$ cat config.mk
export PLATFORM = ihp-sg13g2
export DESIGN_NAME = muldiv_ctrl
export DESIGN_NICKNAME = d
export VERILOG_FILES = /design/src/rtl/muldiv_ctrl.sv
export SDC_FILE = /design/constraint.sdc
export NUM_CORES = 1
export LEC_CHECK = 0
export BUFFER_PORTS_ARGS = -buffer_cell sg13g2_buf_2
export CAP_MARGIN = 20
export CORE_ASPECT_RATIO = 1.1
export CORE_MARGIN = 30
export CORE_UTILIZATION = 40
export DETAILED_ROUTE_END_ITERATION = 16
export PLACE_DENSITY = 0.56
export REMOVE_ABC_BUFFERS = 1
export SYNTH_ARGS = -nofsm -noshare
export SYNTH_HDL_FRONTEND = slang
export SYNTH_SLANG_ARGS = --single-unit
$ cat constraint.sdc
create_clock -name i_clk -period 3.4 [get_ports i_clk]
set_clock_uncertainty 0.1 [all_clocks]
set_input_delay 0.68 -clock i_clk [delete_from_list [all_inputs] [get_ports i_clk]]
set_output_delay 0.68 -clock i_clk [all_outputs]
set_load 0.005 [all_outputs]
$ cat src/rtl/muldiv_ctrl.sv
// muldiv_ctrl: iterative MIPS-style mult/div unit owning the HI/LO registers.
// One bit per cycle for 32 cycles, then a two-cycle sign-fixup/writeback phase.
module muldiv_ctrl (
   input  logic        i_clk,
   input  logic        i_rst,
   input  logic        i_Start,
   input  logic [1:0]  i_Op,
   input  logic [31:0] i_A,
   input  logic [31:0] i_B,
   input  logic        i_Cancel,
   input  logic        i_HiLoRead,
   input  logic        i_WrHi,
   input  logic        i_WrLo,
   input  logic [31:0] i_WrData,
   output logic [31:0] o_Hi,
   output logic [31:0] o_Lo,
   output logic        o_Busy,
   output logic        o_Stall,
   output logic        o_Done,
   output logic        o_DivZero
);
   localparam logic [1:0] IDLE = 2'd0, CALC = 2'd1, FIX = 2'd2;
   logic [1:0]  state;
   logic [4:0]  cnt;
   logic        isDiv, signA, signB, zeroPend;
   logic [31:0] aReg, bReg, aMag, bMag;
   logic [63:0] acc, calcNext, fixNext;
   logic [32:0] mulSum, divTrial;
   logic        isSigned, zeroDiv;
   always_comb begin
      isSigned = ~i_Op[0];
      zeroDiv  = i_Op[1] & (i_B == 32'd0);
      aMag     = (isSigned & i_A[31]) ? -i_A : i_A;
      bMag     = (isSigned & i_B[31]) ? -i_B : i_B;
      mulSum   = {1'b0, acc[63:32]} + (acc[0] ? {1'b0, aReg} : 33'd0);
      divTrial = {acc[63:32], acc[31]} - {1'b0, bReg};
      // acc holds {product} for mult, {remainder, quotient/dividend} for div
      calcNext = isDiv ? (divTrial[32] ? {acc[62:0], 1'b0} : {divTrial[31:0], acc[30:0], 1'b1})
                       : {mulSum, acc[31:1]};
      fixNext  = isDiv ? {signA ? -acc[63:32] : acc[63:32], (signA ^ signB) ? -acc[31:0] : acc[31:0]}
                       : ((signA ^ signB) ? -acc : acc);
      o_Busy   = state != IDLE;
      o_Stall  = o_Busy & (i_HiLoRead | i_Start | i_WrHi | i_WrLo);
   end
   always_ff @(posedge i_clk) begin
      if (i_rst) begin
         state <= IDLE;
         cnt <= 5'd0;
         isDiv <= 1'b0;
         signA <= 1'b0;
         signB <= 1'b0;
         zeroPend <= 1'b0;
         aReg <= 32'd0;
         bReg <= 32'd0;
         acc <= 64'd0;
         o_Hi <= 32'd0;
         o_Lo <= 32'd0;
         o_Done <= 1'b0;
         o_DivZero <= 1'b0;
      end else begin
         o_Done <= 1'b0;
         o_DivZero <= 1'b0;
         if (state == IDLE) begin
            if (i_WrHi) o_Hi <= i_WrData;
            if (i_WrLo) o_Lo <= i_WrData;
            if (i_Start & ~i_Cancel) begin
               aReg <= aMag;
               bReg <= bMag;
               isDiv <= i_Op[1];
               cnt <= 5'd0;
               zeroPend <= zeroDiv;
               signA <= isSigned & i_A[31] & ~zeroDiv;
               signB <= isSigned & i_B[31] & ~zeroDiv;
               acc <= zeroDiv ? {i_A, 32'hFFFF_FFFF} : {32'd0, i_Op[1] ? aMag : bMag};
               state <= zeroDiv ? FIX : CALC;
            end
         end else if (i_Cancel) begin
            state <= IDLE;
            cnt <= 5'd0;
         end else if (state == CALC) begin
            acc <= calcNext;
            cnt <= cnt + 5'd1;
            if (cnt == 5'd31) state <= FIX;
         end else if (cnt == 5'd0) begin
            acc <= fixNext;
            cnt <= 5'd1;
         end else begin
            {o_Hi, o_Lo} <= acc;
            o_Done <= 1'b1;
            o_DivZero <= zeroPend;
            state <= IDLE;
            cnt <= 5'd0;
         end
      end
   end
endmodule

==> Implementation_results.wiki, run 1 <==
{| class="wikitable"
! Metric !! Value
|-
| Area Overhead vs Synth || 12.8%
|-
| Number of max-fanout violations in the final report || 0
|-
| Total number of vias || 19400
|-
| Utilization after layout || 45.6%
|-
| Aggregate routed wire length || 99.5 mm
|-
| Remaining antenna violation count || 0
|-
| Final critical-path share of the clock period || 93.9%
|-
| Hold violation count in the final report || 0
|-
| Crit path time final || 3190 ps
|-
| Final Total Pwr || 0.00908 W
|-
| Pleak || 2900 nW
|-
| Die area || 121000 µm²
|-
| Result of the run || completed
|-
| DRC violations left || 0
|-
| Sequential cell area fraction in the yosys report || 30.3%
|-
| Detailed-placement wirelength estimate || 81.7 mm
|-
| Tightest Hold Check Type || flop to flop
|-
| Worst-skew pair later-pin latency || 270 ps
|-
| Category of the critical setup timing path || primary input to flop
|-
| Number of register bits inferred by synthesis || 205
|-
| Initial antenna violation count || 0
|-
| Max clock buf depth || 3
|-
| Instance area at placement || 35800 µm²
|-
| Layout cell share with drive strength beyond 1 || 8.48%
|-
| Maxcap violations || 0
|-
| I/O Pins || 173
|-
| Post-CTS clock slew at the launch and capture registers of the worst setup and hold paths || 30 ps
|-
| Detail-routed via count per cell || 6.41
|-
| Gate count after technology mapping || 2662
|-
| GPL Wtd Cong || 0.556
|-
| Fmax || 0.313 GHz
|-
| Clock tree from TritonCTS || built
|-
| Crit path max fanout || 6
|-
| Number of H-tree levels || 2
|-
| Area of the multi-input gates || 19800 µm²
|-
| Buffers added on ports || 172
|-
| Starting Density || 40.5%
|-
| Wire length of the first global-routing pass || 145 mm
|-
| RSZ-0062 raised after global routing || false
|-
| Core region area || 81800 µm²
|-
| Routed length per placed instance || 32.8 µm
|-
| Endpoints failing setup || 0
|-
| Overall die width || 334 µm
|-
| Syn. warnings || 1
|-
| Worst vdd ir || 7.06 mV
|-
| Category of the worst setup path capture point || flop
|-
| Data arrival time of the critical path || 3220 ps
|-
| Antenna fix cells || 0
|-
| Post-place setup slack || -164 ps
|-
| Number of tap instances || 0
|-
| Largest net degree at the start of global routing || 9
|-
| Die Ht || 362 µm
|-
| Filler instances || 5249
|-
| Buffer type at the clock tree root || sg13g2_buf_16
|-
| DRT iter0 DRCs || 1112
|-
| Number of iterations in the first detailed-routing pass || 5
|-
| Critical path launch point type || primary input
|-
| Slew headroom || 70.3%
|-
| Placement row count || 79
|-
| Setup slack of the critical path after layout || 208 ps
|-
| Worst endpoint required time || 3430 ps
|-
| Number of different library cells in the post-synthesis netlist || 35
|-
| Avg Inst Size Synth || 12.4 µm²
|-
| Total congestion overflow after global routing || 0
|-
| Number of global-route vias before repair || 19300
|-
| Final worst hold slack || 215 ps
|-
| Synthesized cell area || 33100 µm²
|-
| Number of buffers created by CTS || 31
|-
| Cell area after layout || 37400 µm²
|-
| Tightest Pin Transition || 746 ps
|-
| Total global routing track utilization || 10.5%
|-
| Area of all sequential standard cells || 10000 µm²
|-
| Number of sinks handled by clock tree synthesis || 205
|-
| Final Slew Violations || 0
|-
| Final Net Count || 3136
|-
| Pwr/cell area || 243 nW/µm²
|}
## layer usage
metal	track usage [%]	wire, µm	part of all wire (%)
Metal5	0	44	0.044
Metal3	19.4	50900	51
Metal2	22.6	44300	45
Metal4	0.0832	4170	4.2
## path summary, 6_finish.rpt
kind | endpoint | startpoint | cells past startpoint | slack, ps
worst max-delay path | acc[30] | i_B[0] | 18 | 210
worst min-delay path | signB | signB | 2 | 210
worst max register to register | acc[58] | acc[40] | 16 | 250
worst min register to register | signB | signB | 2 | 210
## cell usage after synthesis
master             n  area (µm²)
sg13g2_a21oi_1   251        2280
sg13g2_nand2b_1   48         435
sg13g2_buf_2      45         408
sg13g2_and3_1     10         127
sg13g2_nor2_1    330        2400
sg13g2_dfrbpq_1  205       10000
sg13g2_nor2_2      1        10.9
sg13g2_inv_2       1        7.26
sg13g2_or3_1       8         102
sg13g2_nand3b_1   17         216
sg13g2_and2_1     64         581
sg13g2_xor2_1     69        1000
sg13g2_nand4_1    22         240
sg13g2_or2_1      29         263
sg13g2_or4_1      13         189
sg13g2_a221oi_1  108        1570
sg13g2_nor2b_1    50         454
sg13g2_nor4_2      8         174
sg13g2_xnor2_1   133        1930
sg13g2_nand2b_2    1        14.5
sg13g2_o21ai_1   276        2500
sg13g2_nand2_1   284        2060
sg13g2_nor4_1     23         250
sg13g2_buf_1     285        2070
sg13g2_mux2_1     24         435
sg13g2_inv_1      83         452
sg13g2_buf_8       2        47.2
sg13g2_nand2_2     1        10.9
sg13g2_nand3_1    40         363
sg13g2_a21oi_2     2        29.0
sg13g2_buf_4      22         319
sg13g2_nor3_1    112        1020
sg13g2_tiehi       1        7.26
sg13g2_a21o_1     53         673
sg13g2_a22oi_1    41         445
## critical path, cell delays in order
cell	delay [ps]
sg13g2_buf_2	100
sg13g2_nor4_2	230
sg13g2_nand4_1	190
sg13g2_buf_1	160
sg13g2_nor4_2	180
sg13g2_nand4_1	130
sg13g2_buf_2	130
sg13g2_nor4_1	200
sg13g2_nor2b_1	190
sg13g2_nand3b_1	100
sg13g2_buf_4	100
sg13g2_buf_1	120
sg13g2_nor3_1	140
sg13g2_a21oi_1	120
sg13g2_xor2_1	130
sg13g2_o21ai_1	80
sg13g2_a21o_1	130
sg13g2_a221oi_1	110
## stage by stage
| step | setup TNS, ps | instances |
|---|---|---|
| 6_report | 0 | 3032 |
| 3_3_place_gp | -0.269 | 2996 |
| 2_1_floorplan | -79100 | 2512 |
| 4_1_cts | 0 | 3030 |
| 3_5_place_dp | -2290 | 2996 |
| 5_1_grt | 0 | 3032 |
## power by group
group          switching [W]  internal, W
registers           0.000229      0.00365
logic                0.00178      0.00114
clock network       0.000843      0.00143
total                0.00285      0.00622
## state kept, by name, indices dropped and copies added (netlist names), 2 cells and up
| signal | flops |
|---|---|
| bReg | 32 |
| o_Lo | 32 |
| acc | 64 |
| state | 2 |
| cnt | 5 |
| o_Hi | 32 |
| aReg | 32 |
## cells in the final DEF (no fill, tap or decap), types with 2 or more instances in the layout
| master | instances |
|---|---|
| sg13g2_buf_2 | 192 |
| sg13g2_buf_1 | 279 |
| sg13g2_a221oi_1 | 108 |
| sg13g2_or4_1 | 13 |
| sg13g2_a21o_1 | 53 |
| sg13g2_nand2b_1 | 48 |
| sg13g2_nor3_1 | 112 |
| sg13g2_dfrbpq_1 | 205 |
| sg13g2_a21oi_1 | 251 |
| sg13g2_or2_1 | 29 |
| sg13g2_buf_8 | 8 |
| sg13g2_nor2b_1 | 50 |
| sg13g2_mux2_1 | 24 |
| sg13g2_o21ai_1 | 276 |
| sg13g2_xor2_1 | 69 |
| sg13g2_buf_4 | 7 |
| sg13g2_nand4_1 | 22 |
| sg13g2_nor4_2 | 8 |
| sg13g2_tiehi | 205 |
| sg13g2_a21oi_2 | 2 |
| sg13g2_nor2_1 | 329 |
| sg13g2_and3_1 | 9 |
| sg13g2_nor4_1 | 23 |
| sg13g2_or3_1 | 8 |
| sg13g2_nand3_1 | 40 |
| sg13g2_inv_1 | 83 |
| sg13g2_and2_1 | 64 |
| sg13g2_xnor2_1 | 133 |
| sg13g2_nand3b_1 | 17 |
| sg13g2_a22oi_1 | 41 |
| sg13g2_nor2_2 | 2 |
| sg13g2_buf_16 | 34 |
| sg13g2_nand2_1 | 284 |
## cell type report
cell class | instances | share of cell area, %
multi-input combinational | 2018 | 52.9
tie | 205 | 3.98
inverter | 84 | 1.23
clock buffer | 34 | 4.07
timing repair buffer | 486 | 10.9
sequential | 205 | 26.9
## timing repair
action                     in CTS  in global routing
resized for setup               0                  2
hold buffers                    0                  0
setup endpoints to repair       0                 35
setup buffers                   0                  2
## cell families (layout without fill, tap and decap cells)
group | Yosys count | after routing | share of synthesized area (%)
AND/OR/NAND/NOR | 1061 | 1061 | 26.9
other | 1 | 205 | 0.0219
buffers and inverters | 438 | 604 | 9.97
AO/OA/AOI/OAI | 731 | 731 | 22.6
multiplexers | 24 | 24 | 1.31
XOR/XNOR | 202 | 202 | 8.85
flip-flops | 205 | 205 | 30.3
(Power assumes the default switching activity.)
==> inputs of run 2 (changes only) <==
--- a/config.mk
+++ b/config.mk
@@ -6,9 +6,9 @@
 export NUM_CORES = 1
 export LEC_CHECK = 0
 export BUFFER_PORTS_ARGS = -buffer_cell sg13g2_buf_2
-export CAP_MARGIN = 20
+export CAP_MARGIN = 15
 export CORE_ASPECT_RATIO = 1.1
-export CORE_MARGIN = 30
+export CORE_MARGIN = 20
 export CORE_UTILIZATION = 40
 export DETAILED_ROUTE_END_ITERATION = 16
 export PLACE_DENSITY = 0.56
==> run 2 against run 1 <==
Critical path depth shrank 1. Critical path type is now flop to flop. Via count grew 1.3%. Die area shrank 11%. Fmax is essentially flat. Hold slack lost 17 ps.
==> Implementation_results.wiki, run 2 (synthesis gave the netlist of run 1 again) <==
{| class="wikitable"
! Metric !! Value
|-
| Result of the run || completed
|-
| Critical path launch point type || flop
|-
| Data arrival time of the critical path || 3220 ps
|-
| Number of max-fanout violations in the final report || 0
|-
| Initial antenna violation count || 0
|-
| Cell area after layout || 37500 µm²
|-
| Maxcap violations || 0
|-
| DRC violations left || 0
|-
| Worst-skew pair later-pin latency || 270 ps
|-
| Endpoints failing setup || 0
|-
| Overall die width || 314 µm
|-
| Clock tree from TritonCTS || built
|-
| Slew headroom || 72.4%
|-
| GRT Metal4 Usage || 0.162%
|-
| Number of buffers created by CTS || 31
|-
| Global routing Metal2 resource utilization || 27.0%
|-
| WHS Endpoint || o_DivZero
|-
| Instance area at placement || 35900 µm²
|-
| Number of global-route vias before repair || 18900
|-
| Source of the worst register-to-register timing path || acc[0]
|-
| Worst vdd ir || 11.4 mV
|-
| Buffer type at the clock tree root || sg13g2_buf_16
|-
| Starting Density || 40.5%
|-
| Routed length per placed instance || 32.4 µm
|-
| Crit path time final || 3190 ps
|-
| Number of sinks handled by clock tree synthesis || 205
|-
| Fmax || 0.313 GHz
|-
| Die Ht || 342 µm
|-
| Tightest Hold Check Type || flop to flop
|-
| Post-place setup slack || -64.2 ps
|-
| Detailed-placement wirelength estimate || 80.8 mm
|-
| DRT iter0 DRCs || 1343
|-
| Post-CTS clock slew at the launch and capture registers of the worst setup and hold paths || 30 ps
|-
| Filler instances || 5186
|-
| Final Net Count || 3148
|-
| Total global routing track utilization || 11.7%
|-
| CTS Hold Buffers Added || 0
|-
| Most common cell after layout, fill and taps aside || sg13g2_nor2_1
|-
| Commonest cells after routing, fill and taps aside || 330 x sg13g2_nor2_1, 287 x sg13g2_buf_1, 284 x sg13g2_nand2_1, 276 x sg13g2_o21ai_1, 251 x sg13g2_a21oi_1
|-
| Wire length of the first global-routing pass || 144 mm
|-
| GPL Wtd Cong || 0.531
|-
| Worst endpoint required time || 3430 ps
|-
| Area Overhead vs Synth || 13.2%
|-
| Largest register FFs || 64
|-
| Register-to-Register Path Depth || 17
|-
| Final Slew Violations || 0
|-
| Category of the worst setup path capture point || flop
|-
| Endpoint of the worst-slack reg-to-reg timing path || acc[58]
|-
| Number of tap instances || 0
|-
| Final worst hold slack || 198 ps
|-
| Total number of vias || 19700
|-
| Final critical-path share of the clock period || 93.9%
|-
| Detail-routed via count per cell || 6.47
|-
| Tightest Pin Transition || 693 ps
|-
| Hold violation count in the final report || 0
|-
| Die area || 107000 µm²
|-
| Hold Crit Start || zeroPend
|-
| Buffers added on ports || 172
|-
| Aggregate routed wire length || 98.6 mm
|-
| Pwr/cell area || 242 nW/µm²
|-
| Register with the most flip-flops || acc
|-
| Core region area || 81800 µm²
|-
| Placement row count || 79
|-
| Max clock buf depth || 3
|-
| Number of H-tree levels || 2
|-
| Setup slack of the critical path after layout || 207 ps
|-
| Number of iterations in the first detailed-routing pass || 7
|-
| RSZ-0062 raised after global routing || false
|-
| Category of the critical setup timing path || flop to flop
|-
| Layout cell share with drive strength beyond 1 || 8.61%
|-
| Setup slack of the worst register-to-register path || 210 ps
|-
| Layer with the highest usage after global routing || Metal2
|-
| Total congestion overflow after global routing || 0
|-
| I/O Pins || 173
|-
| Largest net degree at the start of global routing || 9
|-
| Crit path max fanout || 8
|-
| Cell depth of the worst hold path || 1
|-
| Pleak || 2910 nW
|-
| Metal3 demand-to-capacity share in global routing || 20.2%
|-
| Remaining antenna violation count || 0
|-
| Antenna fix cells || 0
|-
| Final Total Pwr || 0.00908 W
|}
[run 2: area by class of cell]
| cell class | count | area (µm²) | area share (%) |
|---|---|---|---|
| inverter | 84 | 459 | 1.22 |
| tie | 205 | 1490 | 3.97 |
| multi-input combinational | 2018 | 19800 | 52.8 |
| timing repair buffer | 498 | 4170 | 11.1 |
| clock buffer | 34 | 1520 | 4.06 |
| sequential | 205 | 10000 | 26.8 |
[run 2: critical path: stages (launching register included)]
cell	delay (ps)
sg13g2_dfrbpq_1	300
sg13g2_buf_2	200
sg13g2_buf_1	110
sg13g2_a21o_1	70
sg13g2_nand4_1	200
sg13g2_or3_1	220
sg13g2_or4_1	250
sg13g2_a21o_1	210
sg13g2_nand3_1	70
sg13g2_buf_4	110
sg13g2_a221oi_1	80
sg13g2_or4_1	320
sg13g2_a221oi_1	220
sg13g2_nor3_1	90
sg13g2_nor2_1	100
sg13g2_xnor2_1	140
sg13g2_a22oi_1	100
sg13g2_a221oi_1	140
[run 2: how the worst max path moves through the flow]
stage / startpoint / endpoint / cells after the start
2_1_floorplan: state[1] / aReg[30] / 9
3_3_place_gp: i_B[1] / acc[56] / 16
3_5_place_dp: i_B[1] / acc[56] / 16
4_1_cts: acc[37] / acc[60] / 17
5_1_grt: acc[0] / acc[60] / 19
6_report: acc[0] / acc[58] / 17
[run 2: timing repair]
item	CTS	global route
endpoints found under the hold margin	0	0
setup endpoints to repair	0	8
resized for setup	0	3
setup buffers	0	7
[run 2: metal layers]
| layer | vias up | share of wire [%] | wire length [µm] |
|---|---|---|---|
| Metal1 | 9728 | - | - |
| Metal2 | 9152 | 47 | 45900 |
| Metal3 | 786 | 48 | 46900 |
| Metal4 | 41 | 5.5 | 5400 |
| Metal5 | - | 0.37 | 367 |
[run 2: metrics by stage]
step / utilization [%] / TNS (ps) / std cells
final: 45.8 / 0 / 3044
after global routing: 45.8 / 0 / 3044
after CTS: 45.7 / 0 / 3037
after detailed placement: 43.8 / -258 / 3003
after global placement: 43.8 / -6.70 / 3003
after floorplan: - / -79100 / 2512
[run 2: power breakdown]
part	switching (W)	total [W]	internal, W
logic	0.00180	0.00294	0.00114
registers	0.000239	0.00389	0.00365
clock network	0.000818	0.00225	0.00143
==> inputs of run 3 (changes only) <==
--- a/config.mk
+++ b/config.mk
@@ -11,6 +11,7 @@
 export CORE_MARGIN = 20
 export CORE_UTILIZATION = 40
 export DETAILED_ROUTE_END_ITERATION = 16
+export MAX_ROUTING_LAYER = Metal4
 export PLACE_DENSITY = 0.56
 export REMOVE_ABC_BUFFERS = 1
 export SYNTH_ARGS = -nofsm -noshare
==> run 3 against run 2 <==
Register-to-register slack gained 40 ps. Clock power about the same. Cell area grew 0.14%. Power is 0.36% higher. Fmax is 1.1% higher.
==> Implementation_results.wiki, run 3 (synthesis gave the netlist of run 1 again) <==
{| class="wikitable"
! Metric !! Value
|-
| Cell depth of the worst hold path || 1
|-
| Result of the run || completed
|-
| GPL Wtd Cong || 0.659
|-
| Initial antenna violation count || 0
|-
| Area of all sequential standard cells || 10000 µm²
|-
| Antenna fix cells || 0
|-
| Slew headroom || 70.0%
|-
| Category of the worst setup path capture point || flop
|-
| Overall die width || 314 µm
|-
| Crit path max fanout || 8
|-
| Maxcap violations || 0
|-
| DRT iter0 DRCs || 1334
|-
| Aggregate routed wire length || 98.9 mm
|-
| Tightest Hold Check Type || flop to flop
|-
| Number of sinks handled by clock tree synthesis || 205
|-
| Commonest cells after routing, fill and taps aside || 330 x sg13g2_nor2_1, 291 x sg13g2_buf_1, 284 x sg13g2_nand2_1, 276 x sg13g2_o21ai_1, 251 x sg13g2_a21oi_1
|-
| Number of global-route vias before repair || 19100
|-
| Buffers added on ports || 172
|-
| Buffer type at the clock tree root || sg13g2_buf_16
|-
| Total global routing track utilization || 16.2%
|-
| Instance area at placement || 35900 µm²
|-
| Core region area || 81800 µm²
|-
| Cell area after layout || 37500 µm²
|-
| Pleak || 2900 nW
|-
| Detailed-placement wirelength estimate || 80.8 mm
|-
| Die Ht || 342 µm
|-
| Final Slew Violations || 0
|-
| Remaining antenna violation count || 0
|-
| Largest register FFs || 64
|-
| Die area || 107000 µm²
|-
| Tightest Pin Transition || 752 ps
|-
| Number of tap instances || 0
|-
| Pwr/cell area || 243 nW/µm²
|-
| Largest net degree at the start of global routing || 9
|-
| I/O Pins || 173
|-
| Max clock buf depth || 3
|-
| Data arrival time of the critical path || 3190 ps
|-
| Crit path time final || 3160 ps
|-
| Routed length per placed instance || 32.4 µm
|-
| Final Net Count || 3153
|-
| Category of the critical setup timing path || flop to flop
|-
| Number of H-tree levels || 2
|-
| Post-place setup slack || -64.2 ps
|-
| Register-to-Register Path Depth || 17
|-
| Detail-routed via count per cell || 6.45
|-
| DRC violations left || 0
|-
| Number of buffers created by CTS || 31
|-
| Post-CTS clock slew at the launch and capture registers of the worst setup and hold paths || 30 ps
|-
| Placement row count || 79
|-
| Wire length of the first global-routing pass || 144 mm
|-
| Number of max-fanout violations in the final report || 0
|-
| Area of the multi-input gates || 19800 µm²
|-
| Layout cell share with drive strength beyond 1 || 8.66%
|-
| Most common cell after layout, fill and taps aside || sg13g2_nor2_1
|-
| Register with the most flip-flops || acc
|-
| Total negative slack for setup checks || 0 ps
|-
| Hold violation count in the final report || 0
|-
| Worst-skew pair later-pin latency || 270 ps
|-
| Total congestion overflow after global routing || 0
|-
| Total number of vias || 19700
|-
| Clock tree from TritonCTS || built
|-
| Critical path launch point type || flop
|-
| Endpoints failing setup || 0
|-
| Area Overhead vs Synth || 13.3%
|-
| Setup slack of the critical path after layout || 243 ps
|-
| Worst endpoint required time || 3430 ps
|-
| Starting Density || 40.5%
|-
| Number of iterations in the first detailed-routing pass || 5
|-
| Fmax || 0.317 GHz
|-
| Worst vdd ir || 11.6 mV
|-
| Filler instances || 5179
|-
| RSZ-0062 raised after global routing || true
|-
| Final critical-path share of the clock period || 92.8%
|}
## run 3: final cells by class
class / count / area share, %
Multi-Input combinational cell: 2018 / 52.8
Sequential cell: 205 / 26.8
Timing Repair Buffer: 503 / 11.2
Clock buffer: 34 / 4.05
Tie cell: 205 / 3.96
Inverter: 84 / 1.22
## run 3: power breakdown
part           switching (W)  internal, W  total [W]
Clock               0.000820      0.00143    0.00226
Combinational        0.00181      0.00116    0.00296
Sequential          0.000240      0.00365    0.00389
Total                0.00287      0.00624    0.00911
## run 3: timing repair
action / in CTS / in global routing
hold buffers: 0 / 0
gates resized for setup: 0 / 4
endpoints found under the setup margin: 0 / 13
setup buffers: 0 / 12
## run 3: worst paths after layout
| kind | from | slack, ps | to |
|---|---|---|---|
| max | acc[0] | 240 | acc[58] |
| min | zeroPend | 200 | o_DivZero |
| max reg2reg | acc[0] | 240 | acc[58] |
| min reg2reg | zeroPend | 200 | o_DivZero |
## run 3: routing by layer
| metal | global-route usage (%) | vias to the layer above | wire length [µm] |
|---|---|---|---|
| Metal1 | - | 9733 | - |
| Metal3 | 20.4 | 707 | 47400 |
| Metal4 | 0.205 | 0 | 4570 |
| Metal5 | - | - | 0 |
| Metal2 | 26.8 | 9226 | 47000 |
## run 3: worst max-delay path: stages, from the launching register on
cell and delay, ps:
sg13g2_dfrbpq_1 290, sg13g2_buf_2 190, sg13g2_buf_1 110, sg13g2_a21o_1 70
sg13g2_nand4_1 210, sg13g2_or3_1 220, sg13g2_or4_1 250, sg13g2_a21o_1 200
sg13g2_nand3_1 70, sg13g2_buf_4 110, sg13g2_a221oi_1 80, sg13g2_or4_1 310
sg13g2_a221oi_1 210, sg13g2_nor3_1 90, sg13g2_nor2_1 100, sg13g2_xnor2_1 150
sg13g2_a22oi_1 100, sg13g2_a221oi_1 140
## run 3: stage by stage
| step | power (W) | instances | util [%] | hold WS [ps] |
|---|---|---|---|---|
| floorplan | 0.00560 | 2512 | - | 156 |
| global placement | 0.00676 | 3003 | 43.8 | 200 |
| detailed placement | 0.00679 | 3003 | 43.8 | 200 |
| CTS | 0.00905 | 3037 | 45.7 | 215 |
| global route | 0.00954 | 3049 | 45.9 | 224 |
| finish | 0.00911 | 3049 | 45.9 | 198 |
